--- config.mk ---
export PLATFORM = asap7
export DESIGN_NAME = vec_mem_sequencer
export DESIGN_NICKNAME = d
export VERILOG_FILES = /design/src/rtl/vec_mem_sequencer.sv
export SDC_FILE = /design/constraint.sdc
export NUM_CORES = 1
export LEC_CHECK = 0
export BUFFER_PORTS_ARGS = -buffer_cell BUFx2_ASAP7_75t_R
export CAP_MARGIN = 20
export CORE_MARGIN = 2
export CORE_UTILIZATION = 40
export CORNER = TC
export CTS_CLUSTER_SIZE = 20
export DETAILED_ROUTE_END_ITERATION = 10
export SLEW_MARGIN = 25
export SYNTH_ARGS = -nofsm -noshare
export SYNTH_HDL_FRONTEND = slang
export SYNTH_SLANG_ARGS = --single-unit
export TNS_END_PERCENT = 50
--- constraint.sdc ---
# times in ps, capacitances in fF
create_clock -name clk -period 490 [get_ports clk]
set_clock_uncertainty 20 [all_clocks]
set_input_delay 24.5 -clock clk [delete_from_list [all_inputs] [get_ports clk]]
set_output_delay 24.5 -clock clk [all_outputs]
set_load 1 [all_outputs]
--- src/rtl/vec_mem_sequencer.sv ---
// Sequencer for vector loads/stores: walks one lane per access over the scalar
// data-memory port with a req/ack handshake, stalling decode until the last lane.
module vec_mem_sequencer #(
  parameter int LANES  = 4,
  parameter int ADDR_W = 32,
  parameter int DATA_W = 32
) (
  input  logic                      clk,
  input  logic                      rst_n,
  input  logic                      start,
  input  logic                      is_store,
  input  logic                      is_half,
  input  logic [ADDR_W-1:0]         base_addr,
  input  logic [LANES*DATA_W-1:0]   store_vec,
  output logic                      mem_req,
  output logic                      mem_we,
  output logic                      mem_size,
  output logic [ADDR_W-1:0]         mem_addr,
  output logic [DATA_W-1:0]         mem_wdata,
  input  logic                      mem_ack,
  input  logic [DATA_W-1:0]         mem_rdata,
  output logic [LANES*DATA_W-1:0]   load_vec,
  output logic                      vec_we,
  output logic                      done,
  output logic                      busy,
  output logic                      stall
);

  localparam int IDX_W = (LANES > 1) ? $clog2(LANES) : 1;

  typedef enum logic [1:0] {
    IDLE,
    XFER,
    DONE
  } state_t;

  state_t                    state;
  state_t                    state_nxt;
  logic [IDX_W-1:0]          idx;
  logic                      op_store;
  logic                      op_half;
  logic [ADDR_W-1:0]         op_base;
  logic [LANES*DATA_W-1:0]   op_svec;

  logic                      last_lane;
  logic                      xfer_ack;
  logic [DATA_W-1:0]         lane_word;
  logic [DATA_W-1:0]         rdata_elem;
  logic [ADDR_W-1:0]         lane_off;

  assign last_lane  = (idx == IDX_W'(LANES - 1));
  assign xfer_ack   = (state == XFER) && mem_ack;
  assign lane_word  = op_svec[int'(idx)*DATA_W +: DATA_W];
  assign rdata_elem = op_half ? DATA_W'(mem_rdata[15:0]) : mem_rdata;
  assign lane_off   = ADDR_W'(idx) << (op_half ? 1 : 2);

  // NOTE: sequential state uses non-blocking assignments so every register
  // samples the pre-edge values, independent of block ordering.
  always_ff @(posedge clk or negedge rst_n) begin
    if (!rst_n) state <= IDLE;
    else        state <= state_nxt;
  end

  // NOTE: every output and the next state get a default before the case, so no
  // path leaves them unassigned and no latch is inferred.
  always_comb begin
    state_nxt = state;
    mem_req   = 1'b0;
    mem_we    = 1'b0;
    mem_size  = 1'b0;
    mem_addr  = '0;
    mem_wdata = '0;
    vec_we    = 1'b0;
    done      = 1'b0;
    stall     = 1'b0;
    case (state)
      IDLE: begin
        stall = start;
        if (start) state_nxt = XFER;
      end
      XFER: begin
        stall    = 1'b1;
        mem_req  = 1'b1;
        mem_we   = op_store;
        mem_size = op_half;
        mem_addr = op_base + lane_off;
        if (op_store) mem_wdata = op_half ? DATA_W'(lane_word[15:0]) : lane_word;
        if (mem_ack && last_lane) state_nxt = DONE;
      end
      DONE: begin
        done      = 1'b1;
        vec_we    = !op_store;
        state_nxt = IDLE;
      end
      default: state_nxt = IDLE;
    endcase
  end

  assign busy = (state != IDLE);

  // NOTE: load_vec is a plain register bank, not a RAM, so it takes the async
  // reset like the rest of the state; a cleared result is visible after reset.
  always_ff @(posedge clk or negedge rst_n) begin
    if (!rst_n) begin
      idx      <= '0;
      op_store <= 1'b0;
      op_half  <= 1'b0;
      op_base  <= '0;
      op_svec  <= '0;
      load_vec <= '0;
    end else if (state == IDLE && start) begin
      idx      <= '0;
      op_store <= is_store;
      op_half  <= is_half;
      op_base  <= base_addr;
      op_svec  <= store_vec;
    end else if (xfer_ack) begin
      if (!op_store) load_vec[int'(idx)*DATA_W +: DATA_W] <= rdata_elem;
      if (!last_lane) idx <= idx + IDX_W'(1);
    end
  end

endmodule

==> metrics.md <==
| Metric | Value |
|---|---|
| Starting density of the core | 40.4% |
| Fin crit share | a little over nine tenths |
| Clock sinks | around 290 |
| Fin nets | roughly 3200 |
| RSZ-0062 raised after global routing | yes |
| Root Driver | BUFx8 |
| Vias per inst | ~6.3 |
| Layout fillers | 2692 |
| Clock transition at the registers of the reported paths | 17 ps |
| Net switching power | about 1.6 mW |
| Clock buffer depth | 3 |
| Syn avg cell area | 0.140 µm² |
| Data arrival, critical path | roughly 440 ps |
| Status | complete, no violations |
| P_leak | about 220 nW |
| Critical setup path kind | flip-flop to output pin |
| Vias | about 20000 |
| Post-Layout Inst Area | 323 µm² |
| Sequential Area | 111 µm² |
| Tmin final | 481 ps |
| Max Slew Vio Count | 0 |
| Synth Instances | roughly 1500 |
| Switching share of power | 36.5% |
| Die Span Y | 27.1 µm |
| Pin count of the biggest net entering global routing | 186 |
| Share of cells above drive strength 1 | 47.1% |
| Synth warn | 1 |
| Routed Antenna Nets | 0 |
| I/O pins | between 300 and 400 |
| Worst min path class | primary input to flip-flop |
| Core Region | roughly 530 µm² |
| Vias in the first global route | 16400 |
| Final Hold Vio Count | 0 |
| Synthesized flop and latch total | around 300 |
| Final instance count without filler cells | about 3100 |
| Yosys cell types | 30 |
| Initial DRC Count | ~440 |
| Buffers added on ports | around 400 |
| Routed WL | roughly 6600 µm |
| Startpoint Class | flip-flop |
| Syn Std Cell Area | about 210 µm² |
| CTS Buf Count | 19 |
| Diodes inserted | 0 |
| Combinational Power Share | a little over half |
| Row cnt | 85 |
| Critical-path maximum fanout | 13 |
| Die width | between 20 and 30 µm |
| Internal power | about 2.7 mW |
| Max_slew headroom | 41.3% |
| Clock share of power | approximately 12% |
| Required @ worst endpoint | ~450 ps |
| Critical path endpoint category | output pin |
| Worst VDD drop | 3630 µV |
| Sequential power share | ~36% |
| Placed insts | 2295 |
| Clock latency on the worst-skew pair | roughly 89 ps |
| Register area share after synthesis | 52.1% |
| DIE AREA | ~740 µm² |
| Gr usage total | a little under a tenth |
| WL/cell | about 2.1 µm |
| Leading cell types in the layout, fill and taps excluded | BUFx2, NOR2x1, AO21x1 |
| First drt pass iteration count | 4 |
| Worst Tran Pin Value | 188 ps |
| Peak Freq | between 2000 and 2500 MHz |
| First-pass GRT wire length | a little over 9000 µm |
| Setup-failing EPs final | 0 |
| P&R area growth vs syn | 51.1% |
| CTS tree | done |
| Grt ovf | 0 |
| Drt drc | 0 |
| Post-DP Area | between 200 and 300 µm² |
| PwrDens | between 10000 and 15000 mW/mm² |
| Most common cell after layout, fill and taps aside | BUFx2 |
| Area of the multi-input gates | about 85 µm² |
| Maxcap violations | 0 |
| DP Wirelength | 4120 µm |
| Deepest level of the CTS H-tree | 1 |
| Gpl congestion | between 0.5 and 0.6 |
## synth_stat cells
master	number	area, µm²
NOR2x1	302	26.4
AO21x1	298	26.1
DFFASRHQNx1	294	111
INVx1	212	9.27
BUFx2	93	6.78
NAND2x1	71	6.21
OA211x2	67	7.81
OA21x2	38	3.88
OR3x1	23	2.01
AND2x2	22	1.92
AND3x1	19	1.66
OR4x1	16	1.63
BUFx3	13	1.14
OAI21x1	13	1.52
AO31x2	8	1.87
AOI21x1	7	0.816
OR2x2	5	0.437
AND5x1	4	0.467
OR5x1	3	0.350
XNOR2x2	3	0.481
AND4x1	2	0.204
NOR3x1	2	0.321
AND3x2	1	0.102
AO32x1	1	0.117
AOI211x1	1	0.175
AOI221x1	1	0.204
FAx1	1	0.204
OA31x2	1	0.219
TIEHIx1	1	0.0437
XOR2x2	1	0.160
## cells by family (layout without fill, tap and decap cells)
logic type / after synthesis / in the layout / share of synthesized area [%]
flip-flops: 294 / 294 / 52.1
AO/OA/AOI/OAI: 435 / 436 / 19.9
XOR/XNOR: 4 / 4 / 0.300
buffers and inverters: 318 / 1459 / 8.03
other: 1 / 294 / 0.0204
AND/OR/NAND/NOR: 470 / 470 / 19.5
adder cells (fa/ha/maj): 1 / 1 / 0.0954
## layer usage
| metal | track usage [%] | routed length, µm |
|---|---|---|
| M7 | 0 | 0 |
| M6 | 0 | 0 |
| M5 | 2.93 | 330 |
| M4 | 3.86 | 815 |
| M3 | 18.1 | 3090 |
| M2 | 21.7 | 2340 |
## power by group through the flow
stage / clock, mW / sequential, mW / combinational, mW
2_1_floorplan: 0 / 1.48 / 1.40
3_3_place_gp: 0 / 1.53 / 1.79
3_5_place_dp: 0 / 1.54 / 1.81
4_1_cts: 0.530 / 1.52 / 2.07
5_1_grt: 0.549 / 1.55 / 2.33
6_report: 0.523 / 1.52 / 2.22
## worst paths after layout
path,slack (ps),to,depth (start not counted),start
max,9,mem_addr[18],6,op_base[6]
min,3,op_base[26],6,base_addr[26]
max reg2reg,36,op_svec[4],6,state[1]
min reg2reg,57,load_vec[22],2,load_vec[22]
max in group asynchronous,302,load_vec[91],8,rst_n
min in group asynchronous,16,load_vec[2],6,rst_n
## worst max-delay path, cell delays in order, from the launching register on
cell	delay [ps]
DFFASRHQNx1	83
OR5x2	85
OR4x1	63
OR3x1	39
OR3x1	35
AOI221x1	17
BUFx2	24
## flip-flops by register name (all words and copies together), names as in the netlist
signal    count
idx           2
load_vec    128
op_base      32
op_half       1
op_store      1
op_svec     128
state         2
## per-stage QoR
stage	setup TNS [ps]	util [%]	hold WS [ps]	worst slack, ps	power (mW)
finish	0	61.1	3.39	8.69	4.27
global route	-5.77	61.1	-0.574	-4.07	4.43
global placement	0	48.2	18.7	70.0	3.33
CTS	0	56.0	-63.2	5.81	4.13
detailed placement	0	48.2	17.5	68.7	3.34
floorplan	0	-	-16.7	85.3	2.88
## area by class of cell
type / instances / area share (%)
Clock inverter: 3 / 0.162
Tie cell: 294 / 3.98
Tap cell: 170 / 1.53
Timing Repair Buffer: 1221 / 28.7
Inverter: 212 / 2.87
Clock buffer: 23 / 1.93
Multi-Input combinational cell: 911 / 26.4
Sequential cell: 294 / 34.5
## what timing repair did
action / in CTS / in global routing
pin swaps: 1 / 1
setup endpoints to repair: 20 / 15
cloned: 1 / 0
endpoints found under the hold margin: 401 / 286
setup buffers: 1 / 1
hold buffers: 466 / 332
Power figures use the tool's default switching activity.
